## config.mk

```make
export PLATFORM = ihp-sg13g2
export DESIGN_NAME = mem_arbiter_flat
export DESIGN_NICKNAME = d
export VERILOG_FILES = /design/src/rtl/mem_arbiter_pkg.sv /design/src/rtl/mem_arbiter_if.sv /design/src/rtl/mem_arbiter.sv /design/src/flat_wrapper.sv
export SDC_FILE = /design/constraint.sdc
export NUM_CORES = 1
export LEC_CHECK = 0
export CELL_PAD_IN_SITES_DETAIL_PLACEMENT = 0
export CELL_PAD_IN_SITES_GLOBAL_PLACEMENT = 2
export CORE_UTILIZATION = 42
export DETAILED_ROUTE_END_ITERATION = 7
export DONT_BUFFER_PORTS = 1
export GPL_TIMING_DRIVEN = 1
export MAX_ROUTING_LAYER = Metal4
export PLACE_DENSITY = 0.89
export SETUP_SLACK_MARGIN = 0.02
export SYNTH_ARGS = -nofsm -noshare
export SYNTH_HDL_FRONTEND = slang
export SYNTH_SLANG_ARGS = --single-unit
```

## constraint.sdc

```tcl
create_clock -name clk -period 2.76 [get_ports clk]
set_input_delay 0.276 -clock clk [delete_from_list [all_inputs] [get_ports clk]]
set_output_delay 0.276 -clock clk [all_outputs]
set_load 0.01 [all_outputs]
```

## src/rtl/mem_arbiter_pkg.sv

```systemverilog
// Shared types and widths for the I/D-cache to unified-memory arbiter.
package mem_arb_pkg;

  localparam int LINE_W      = 64;
  localparam int LADDR_W     = 14;
  localparam int STALL_CNT_W = 16;

  typedef enum logic [1:0] {
    ST_IDLE  = 2'd0,
    ST_GNT_I = 2'd1,
    ST_GNT_D = 2'd2,
    ST_RESP  = 2'd3
  } state_t;

  // Requester that received the most recent completed grant
  typedef enum logic {
    GNT_I = 1'b0,
    GNT_D = 1'b1
  } gnt_t;

endpackage

```

## src/rtl/mem_arbiter_if.sv

```systemverilog
// Cache-side and memory-side signals of the arbiter; slave = arbiter, master = caches plus memory.
interface mem_arbiter_if;
  import mem_arb_pkg::*;

  logic                   i_req;
  logic [LADDR_W-1:0]     i_addr;
  logic                   i_rdy;
  logic [LINE_W-1:0]      i_rdata;

  logic                   d_req;
  logic                   d_we;
  logic [LADDR_W-1:0]     d_addr;
  logic [LINE_W-1:0]      d_wdata;
  logic                   d_rdy;
  logic [LINE_W-1:0]      d_rdata;

  logic                   mem_re;
  logic                   mem_we;
  logic [LADDR_W-1:0]     mem_addr;
  logic [LINE_W-1:0]      mem_wdata;
  logic [LINE_W-1:0]      mem_rdata;
  logic                   mem_rdy;

  logic                   stall;
  logic [STALL_CNT_W-1:0] stall_cnt;

  modport slave (
    input  i_req, i_addr, d_req, d_we, d_addr, d_wdata, mem_rdata, mem_rdy,
    output i_rdy, i_rdata, d_rdy, d_rdata, mem_re, mem_we, mem_addr, mem_wdata,
    output stall, stall_cnt
  );

  modport master (
    output i_req, i_addr, d_req, d_we, d_addr, d_wdata, mem_rdata, mem_rdy,
    input  i_rdy, i_rdata, d_rdy, d_rdata, mem_re, mem_we, mem_addr, mem_wdata,
    input  stall, stall_cnt
  );

endinterface

```

## src/rtl/mem_arbiter.sv

```systemverilog
// Round-robin arbiter of I-cache and D-cache line requests onto one memory port.
// Strobes one cycle after a request is sampled; x_rdy one cycle after mem_rdy; requesters wait via stall.
module mem_arbiter
  import mem_arb_pkg::*;
(
  input  logic          clk,
  input  logic          rst,
  mem_arbiter_if.slave  bus
);

  state_t                 r_state;
  state_t                 w_state_nxt;
  gnt_t                   r_last_gnt;

  logic                   r_mem_re;
  logic                   r_mem_we;
  logic [LADDR_W-1:0]     r_mem_addr;
  logic [LINE_W-1:0]      r_mem_wdata;
  logic                   r_i_rdy;
  logic                   r_d_rdy;
  logic [LINE_W-1:0]      r_i_rdata;
  logic [LINE_W-1:0]      r_d_rdata;
  logic [STALL_CNT_W-1:0] r_stall_cnt;

  logic                   w_mem_re_nxt;
  logic                   w_mem_we_nxt;
  logic [LADDR_W-1:0]     w_mem_addr_nxt;
  logic [LINE_W-1:0]      w_mem_wdata_nxt;
  logic                   w_i_rdy_nxt;
  logic                   w_d_rdy_nxt;
  logic                   w_stall;

  always_ff @(posedge clk) begin
    if (!rst) begin
      r_state <= ST_IDLE;
    end else begin
      r_state <= w_state_nxt;
    end
  end

  // On a tie the requester that did not win last time is granted
  always_comb begin
    w_state_nxt = r_state;
    case (r_state)
      ST_IDLE: begin
        if (bus.i_req && bus.d_req) begin
          w_state_nxt = (r_last_gnt == GNT_I) ? ST_GNT_D : ST_GNT_I;
        end else if (bus.i_req) begin
          w_state_nxt = ST_GNT_I;
        end else if (bus.d_req) begin
          w_state_nxt = ST_GNT_D;
        end
      end
      ST_GNT_I, ST_GNT_D: begin
        if (bus.mem_rdy) begin
          w_state_nxt = ST_RESP;
        end
      end
      ST_RESP: begin
        w_state_nxt = ST_IDLE;
      end
      default: begin
        w_state_nxt = ST_IDLE;
      end
    endcase
  end

  // Next values of the registered memory-side and ready outputs
  always_comb begin
    w_mem_re_nxt    = r_mem_re;
    w_mem_we_nxt    = r_mem_we;
    w_mem_addr_nxt  = r_mem_addr;
    w_mem_wdata_nxt = r_mem_wdata;
    w_i_rdy_nxt     = 1'b0;
    w_d_rdy_nxt     = 1'b0;
    case (r_state)
      ST_IDLE: begin
        if (w_state_nxt == ST_GNT_I) begin
          w_mem_re_nxt    = 1'b1;
          w_mem_we_nxt    = 1'b0;
          w_mem_addr_nxt  = bus.i_addr;
          w_mem_wdata_nxt = '0;
        end else if (w_state_nxt == ST_GNT_D) begin
          w_mem_re_nxt    = ~bus.d_we;
          w_mem_we_nxt    = bus.d_we;
          w_mem_addr_nxt  = bus.d_addr;
          w_mem_wdata_nxt = bus.d_we ? bus.d_wdata : '0;
        end
      end
      ST_GNT_I, ST_GNT_D: begin
        if (bus.mem_rdy) begin
          w_mem_re_nxt    = 1'b0;
          w_mem_we_nxt    = 1'b0;
          w_mem_addr_nxt  = '0;
          w_mem_wdata_nxt = '0;
          w_i_rdy_nxt     = (r_state == ST_GNT_I);
          w_d_rdy_nxt     = (r_state == ST_GNT_D);
        end
      end
      default: begin
      end
    endcase
  end

  assign w_stall = (bus.i_req | bus.d_req) & (r_state != ST_RESP);

  always_ff @(posedge clk) begin
    if (!rst) begin
      r_last_gnt  <= GNT_I;
      r_mem_re    <= 1'b0;
      r_mem_we    <= 1'b0;
      r_mem_addr  <= '0;
      r_mem_wdata <= '0;
      r_i_rdy     <= 1'b0;
      r_d_rdy     <= 1'b0;
      r_i_rdata   <= '0;
      r_d_rdata   <= '0;
      r_stall_cnt <= '0;
    end else begin
      r_mem_re    <= w_mem_re_nxt;
      r_mem_we    <= w_mem_we_nxt;
      r_mem_addr  <= w_mem_addr_nxt;
      r_mem_wdata <= w_mem_wdata_nxt;
      r_i_rdy     <= w_i_rdy_nxt;
      r_d_rdy     <= w_d_rdy_nxt;
      if (bus.mem_rdy && (r_state == ST_GNT_I)) begin
        r_i_rdata  <= bus.mem_rdata;
        r_last_gnt <= GNT_I;
      end
      // The registered write strobe tells a D write-back from a D fill
      if (bus.mem_rdy && (r_state == ST_GNT_D)) begin
        if (!r_mem_we) begin
          r_d_rdata <= bus.mem_rdata;
        end
        r_last_gnt <= GNT_D;
      end
      if (w_stall && (r_stall_cnt != '1)) begin
        r_stall_cnt <= r_stall_cnt + 1'b1;
      end
    end
  end

  assign bus.mem_re    = r_mem_re;
  assign bus.mem_we    = r_mem_we;
  assign bus.mem_addr  = r_mem_addr;
  assign bus.mem_wdata = r_mem_wdata;
  assign bus.i_rdy     = r_i_rdy;
  assign bus.d_rdy     = r_d_rdy;
  assign bus.i_rdata   = r_i_rdata;
  assign bus.d_rdata   = r_d_rdata;
  assign bus.stall     = w_stall;
  assign bus.stall_cnt = r_stall_cnt;

endmodule

```

## src/flat_wrapper.sv

```systemverilog
// flat-port wrapper written by rule: the top's interface ports become plain ports
module mem_arbiter_flat import mem_arb_pkg::*;
  (clk, rst, bus_i_req, bus_i_addr, bus_d_req, bus_d_we, bus_d_addr, bus_d_wdata, bus_mem_rdata, bus_mem_rdy, bus_i_rdy, bus_i_rdata, bus_d_rdy, bus_d_rdata, bus_mem_re, bus_mem_we, bus_mem_addr, bus_mem_wdata, bus_stall, bus_stall_cnt);
  mem_arbiter_if bus_i ();
  input  logic clk;
  input  logic rst;
  input wire logic [$bits(bus_i.i_req)-1:0] bus_i_req;
  input wire logic [$bits(bus_i.i_addr)-1:0] bus_i_addr;
  input wire logic [$bits(bus_i.d_req)-1:0] bus_d_req;
  input wire logic [$bits(bus_i.d_we)-1:0] bus_d_we;
  input wire logic [$bits(bus_i.d_addr)-1:0] bus_d_addr;
  input wire logic [$bits(bus_i.d_wdata)-1:0] bus_d_wdata;
  input wire logic [$bits(bus_i.mem_rdata)-1:0] bus_mem_rdata;
  input wire logic [$bits(bus_i.mem_rdy)-1:0] bus_mem_rdy;
  output wire logic [$bits(bus_i.i_rdy)-1:0] bus_i_rdy;
  output wire logic [$bits(bus_i.i_rdata)-1:0] bus_i_rdata;
  output wire logic [$bits(bus_i.d_rdy)-1:0] bus_d_rdy;
  output wire logic [$bits(bus_i.d_rdata)-1:0] bus_d_rdata;
  output wire logic [$bits(bus_i.mem_re)-1:0] bus_mem_re;
  output wire logic [$bits(bus_i.mem_we)-1:0] bus_mem_we;
  output wire logic [$bits(bus_i.mem_addr)-1:0] bus_mem_addr;
  output wire logic [$bits(bus_i.mem_wdata)-1:0] bus_mem_wdata;
  output wire logic [$bits(bus_i.stall)-1:0] bus_stall;
  output wire logic [$bits(bus_i.stall_cnt)-1:0] bus_stall_cnt;
  assign bus_i.i_req = bus_i_req;
  assign bus_i.i_addr = bus_i_addr;
  assign bus_i.d_req = bus_d_req;
  assign bus_i.d_we = bus_d_we;
  assign bus_i.d_addr = bus_d_addr;
  assign bus_i.d_wdata = bus_d_wdata;
  assign bus_i.mem_rdata = bus_mem_rdata;
  assign bus_i.mem_rdy = bus_mem_rdy;
  assign bus_i_rdy = bus_i.i_rdy;
  assign bus_i_rdata = bus_i.i_rdata;
  assign bus_d_rdy = bus_i.d_rdy;
  assign bus_d_rdata = bus_i.d_rdata;
  assign bus_mem_re = bus_i.mem_re;
  assign bus_mem_we = bus_i.mem_we;
  assign bus_mem_addr = bus_i.mem_addr;
  assign bus_mem_wdata = bus_i.mem_wdata;
  assign bus_stall = bus_i.stall;
  assign bus_stall_cnt = bus_i.stall_cnt;
  mem_arbiter u_core (.clk(clk), .rst(rst), .bus(bus_i));
endmodule
```

==> flow_summary.yaml, run 1 <==
run_status:
  outcome: "complete, no violations"
timing:
  tns_ns: 0
  hold_viol_final: 0
  skew_ns: 0.005176
  max_freq_mhz: 584.7
  report.final.slew_viol_count: 0
  fin_crit_ns: 1.710
  worst_slew_pin_slew_ns: 0.6157
  drv_fanout: 0
  period_share_pct: 61.96
  slew_headroom_pct: 75.45
  setup_ws_ns: 1.050
  setup_violations: 0
  rsz0062_at_grt: "false"
floorplanning:
  initial_core_util_pct: 42.70
  rows: 55
  chipWidth_um: 245.8
  core-area_sq_um: 43710
  die-area_sq_um: 60420
  die_y_um: 245.8
  taps: 0
  ios: 389
clock_network:
  clkLatencyLatePin_ns: 0.29
  cts_sinks: 229
  cts_root_buffer: "buf_8"
  cts_buffers: 38
  ctsLongestPathBuffers: 3
  clk_pin_slew_ns: 0.03
  cts_tree: "built"
  postCtsSetupBuffers: 0
  hold_buffers: 0
  htreeDepth: 3
  cts_resized: 0
job:
  drv_cap: 0
drt:
  route.detailed.drc: 0
  avgRoutedWirePerCell_um: 31.52
  ant_nets: 0
  first_pass_iters: 4
  viasPerCell: 5.683
  num_vias: 7752
  drt_wl_total_mm: 43.00
  initialDrtViolationCount: 288
placed_design:
  place_congestion: 0.7721
  portBuffers: 0
  place_ws_ns: 0.9967
  hpwlAfterDp_mm: 35.34
  placed_cells: 1322
  dpl-instance-area_sq_um: 20080
final_layout:
  fill_cells: 2528
  most-common-layout-cells: "dfrbpq_1 (229), tiehi (229), nand2_1 (219), a21oi_1 (140), nand3_1 (112)"
  layout-drive-gt1-share_pct: 4.252
  area_growth_pct: 16.65
  finish.net_count: 1524
  fin_cells: 1364
  antenna_cells: 0
  stdcell_area_sq_um: 21770
power:
  vdd_ir_drop_max_uv: 11160
  power.density_nw_per_um2: 376.2
  p_leak_uw: 1.464
global_route:
  grt_pass1_wl_mm: 62.84
  antenna_found_initial: 0
  grt_overflow: 0
  first_global_vias: 7946
  grt_max_degree: 12
  grt.total_usage_pct: 12.63
logic_synthesis:
  synthCells: 1069
  synth_area_sq_um: 18660
  avgSynthCellArea_sq_um: 17.46
  ys_warn_count: 1
  yosysSeqAreaShare_pct: 60.11
  ys_ff_latch: 229
  synth_cell_types: 30
critical_path:
  endpoint_kind: "flop"
  critPathLaunch: "u_core.r_state[1]"
  reg2reg_from: "u_core.r_state[1]"
  crit_type: "flop to flop"
  required_ns: 2.93
  crit_arrival_ns: 1.88
  path_max_fanout: 8
  critPathLaunchType: "flop"
min_path:
  hp-start: "rst"
  hold_path_class: "input pin to flop"
## flip-flops by register name (all words and copies together) (netlist names)
| signal | flops |
|---|---|
| u_core.bus.stall_cnt | 16 |
| u_core.bus.i_rdy | 1 |
| u_core.bus.mem_we | 1 |
| u_core.bus.d_rdata | 64 |
| u_core.bus.d_rdy | 1 |
| u_core.bus.mem_addr | 14 |
| u_core.bus.i_rdata | 64 |
| u_core.r_last_gnt | 1 |
| u_core.bus.mem_re | 1 |
| u_core.r_state | 2 |
| u_core.bus.mem_wdata | 64 |
## cell usage after synthesis
master,instances,area share [%]
and4_1,4,0.31
a221oi_1,4,0.31
mux2_1,6,0.58
nor2_2,1,0.058
inv_1,72,2.1
nor4_2,7,0.82
nor2b_1,4,0.19
buf_16,6,1.5
dfrbpq_1,229,60
buf_8,5,0.63
nand2_1,219,8.5
and2_1,11,0.53
or3_1,1,0.068
nor2_1,13,0.51
a21o_1,2,0.14
o21ai_1,70,3.4
xor2_1,1,0.078
buf_1,28,1.1
nand4_1,8,0.47
a21oi_2,1,0.078
buf_2,39,1.9
a21oi_1,140,6.8
tiehi,1,0.039
nor3_1,8,0.39
nand3_1,112,5.4
nand2b_1,66,3.2
nor3_2,1,0.087
buf_4,6,0.47
or2_1,3,0.15
nor2b_2,1,0.068
## stage by stage
step / hold slack [ns] / utilization [%] / total power [uW]
after CTS: 0.06035 / 49.81 / 8238
after detailed placement: 0.3148 / 45.95 / 5289
after floorplan: 0.2870 / - / 5177
after global routing: 0.04900 / 49.81 / 8436
final: 0.07853 / 49.81 / 8191
after global placement: 0.3114 / 45.95 / 5279
## routing by layer
metal	global-route usage [%]	wire, um	vias up
Metal5	-	0	-
Metal4	0.1221	283	0
Metal3	15.11	19470	52
Metal2	21.95	23240	3627
Metal1	-	-	4073
## critical path, stage by stage, from the launching register on
cell and delay, ns:
dfrbpq_1 0.19, buf_1 0.17, nand2_1 0.15, nor3_2 0.28
buf_1 0.24, buf_1 0.19, buf_1 0.19, nand2b_1 0.11
a21oi_1 0.06
## worst paths after layout
| kind | slack [ns] | cells after the start | endpoint |
|---|---|---|---|
| max | 1.05 | 8 | u_core.bus.d_rdata[36] |
| min | 0.08 | 1 | u_core.r_state[0] |
| max reg2reg | 1.05 | 8 | u_core.bus.d_rdata[36] |
| min reg2reg | 0.32 | 2 | u_core.bus.mem_wdata[5] |
## final cells by class
| cell class | count | area (sq um) | area share (%) |
|---|---|---|---|
| Sequential cell | 229 | 11220 | 51.53 |
| Multi-Input combinational cell | 683 | 6011 | 27.61 |
| Clock buffer | 42 | 1687 | 7.751 |
| Tie cell | 229 | 1662 | 7.634 |
| Timing Repair Buffer | 109 | 800.2 | 3.675 |
| Inverter | 72 | 391.9 | 1.800 |
## cells by family after synthesis
logic type / count (synthesis) / synth area share [%]
xor gates and xnor gates: 1 / 0.07778
and+or+nand+nor: 459 / 20.81
other: 1 / 0.03889
DFF: 229 / 60.11
buffers and inverters: 156 / 7.641
muxes: 6 / 0.5833
AOI/OAI and AO/OA: 217 / 10.73
## where the power goes
group	internal [uW]	total [uW]	switching [uW]
combinational	136	401	265
sequential	4720	4850	129
clock	1950	2940	992
total	6800	8190	1390
Power figures use the tool's default switching activity.
==> inputs of run 2 (changes only) <==
CORE_UTILIZATION = 35   (was 42)
PLACE_DENSITY = 0.79   (was 0.89)
clock period = 1.4 ns   (was 2.76 ns; I/O delays follow)
==> run 2 against run 1 <==
Worst hold slack got worse by 0.031 ns. Via count is 11% higher. Register-to-register slack worse by 0.94 ns. Wire length grew 9.5%. Critical path depth is 1 lower. Maximum frequency up 33%. Critical path type unchanged. Sequential share of layout area is 6.3 points lower. Total power up 100%. Combinational power grew to 3.0 times the previous value. Core utilization shrank 2.3 points.
==> flow_summary.yaml, run 2 (synthesized netlist as in run 1, its figures left out) <==
global_route:
  grt_max_degree: 9
  grt_pass1_wl_mm: 68.21
  first_global_vias: 8869
  grt.total_usage_pct: 11.65
  antenna_found_initial: 0
  grt_overflow: 0
clock_network:
  cts_tree: "built"
  cts_root_buffer: "buf_8"
  cts_sinks: 229
  clk_pin_slew_ns: 0.03
  cts_buffers: 38
  ctsLongestPathBuffers: 3
  clkLatencyLatePin_ns: 0.29
  htreeDepth: 3
placed_design:
  portBuffers: 0
  dpl-instance-area_sq_um: 20540
  place_congestion: 0.7425
  hpwlAfterDp_mm: 36.70
floorplanning:
  taps: 0
  chipWidth_um: 265.9
  die-area_sq_um: 70710
  rows: 60
  core-area_sq_um: 52250
  initial_core_util_pct: 35.72
  die_y_um: 265.9
  ios: 389
run_status:
  outcome: "complete, no violations"
drt:
  dr_wl_metal4_um: 918
  drt_wl_total_mm: 47.09
  num_vias: 8613
  avgRoutedWirePerCell_um: 30.11
  viasPerCell: 5.507
  route.detailed.drc: 0
  first_pass_iters: 4
  route.metal3.wl_mm: 20.73
  initialDrtViolationCount: 371
  ant_nets: 0
  wl_metal2_mm: 25.44
timing:
  skew_ns: 0.008350
  period_share_pct: 91.90
  report.final.slew_viol_count: 0
  drv_fanout: 0
  setup_violations: 0
  rsz0062_at_grt: "true"
  fin_crit_ns: 1.287
  tns_ns: 0
  max_freq_mhz: 777.2
  hold_viol_final: 0
  worst_slew_pin_slew_ns: 0.2976
  slew_headroom_pct: 88.13
critical_path:
  reg2reg_from: "u_core.r_state[0]"
  critPathLaunchType: "flop"
  required_ns: 1.57
  timing.rr.end: "u_core.bus.mem_addr[5]"
  crit_type: "flop to flop"
  endpoint_kind: "flop"
  reg2reg_slack_ns: 0.11
  crit_arrival_ns: 1.45
  reg2reg_depth: 7
  path_max_fanout: 8
min_path:
  hold_path_class: "input pin to flop"
  min_to: "u_core.bus.stall_cnt[11]"
  hp-start: "rst"
  hold_depth: 2
power:
  p_leak_uw: 1.867
  p_total_uw: 16570
  vdd_ir_drop_max_uv: 6706
  power.density_nw_per_um2: 667.3
final_layout:
  fill_cells: 3036
  antenna_cells: 0
  seqCellArea_sq_um: 11220
  most-common-layout-cells: "dfrbpq_1 (229), tiehi (229), nand2_1 (219), dlygate4sd3_1 (159), a21oi_1 (140)"
  multiInputGateArea_sq_um: 6011
  finish.net_count: 1724
  area_growth_pct: 33.05
  stdcell_area_sq_um: 24830
  layout-drive-gt1-share_pct: 4.987
job:
  drv_cap: 0
-- run 2: cell type report --
type / count / area share, %
Sequential cell: 229 / 45.18
Tie cell: 229 / 6.693
Multi-Input combinational cell: 683 / 24.21
Timing Repair Buffer: 309 / 15.54
Inverter: 72 / 1.578
Clock buffer: 42 / 6.796
-- run 2: report_power, final --
| part | switching, uW | total [uW] | internal (uW) |
|---|---|---|---|
| Combinational | 631 | 1200 | 566 |
| Clock | 1980 | 5810 | 3840 |
| Sequential | 253 | 9560 | 9310 |
-- run 2: how the worst max path moves through the flow --
stage | slack (ns) | cells past startpoint | start | endpoint
finish | 0.11 | 7 | u_core.r_state[0] | u_core.bus.mem_addr[5]
global route | 0.009 | 7 | u_core.r_state[0] | u_core.bus.mem_addr[5]
CTS | 0.09 | 8 | u_core.r_state[0] | u_core.bus.mem_wdata[13]
detailed placement | 0.09 | 8 | u_core.r_state[0] | u_core.bus.mem_wdata[13]
global placement | 0.14 | 5 | u_core.r_state[0] | u_core.bus.i_rdata[55]
floorplan | 0.32 | 5 | u_core.bus.stall_cnt[3] | u_core.bus.stall_cnt[12]
-- run 2: routing by layer --
| layer | vias to the layer above | part of all wire (%) | GRT usage [%] |
|---|---|---|---|
| Metal4 | 0 | 1.9 | 0.07922 |
| Metal1 | 4484 | - | - |
| Metal3 | 138 | 44 | 13.58 |
| Metal2 | 3991 | 54 | 20.79 |
| Metal5 | - | 0 | - |
-- run 2: what timing repair did --
action                                  CTS  global route
hold endpoints to repair                213             0
setup buffers                             0             0
endpoints found under the setup margin    0            47
hold buffers                            159             0
gates resized for setup                   0             3
-- run 2: per-stage QoR --
step	util (%)	hold WS, ns	instances	worst slack [ns]
global placement	39.31	0.2414	1363	0.1351
finish	47.52	0.04719	1564	0.1134
global route	47.52	0.01204	1564	0.009120
floorplan	-	0.2435	1297	0.3226
CTS	47.51	0.01223	1564	0.09094
detailed placement	39.31	0.2427	1363	0.09418
-- run 2: critical path, stage by stage, from the launching register on --
cell and delay, ns:
dfrbpq_1 0.24, buf_2 0.16, nor2b_1 0.07, a21oi_2 0.08, buf_1 0.18, buf_1 0.20
nand3_1 0.15, nand3_1 0.09
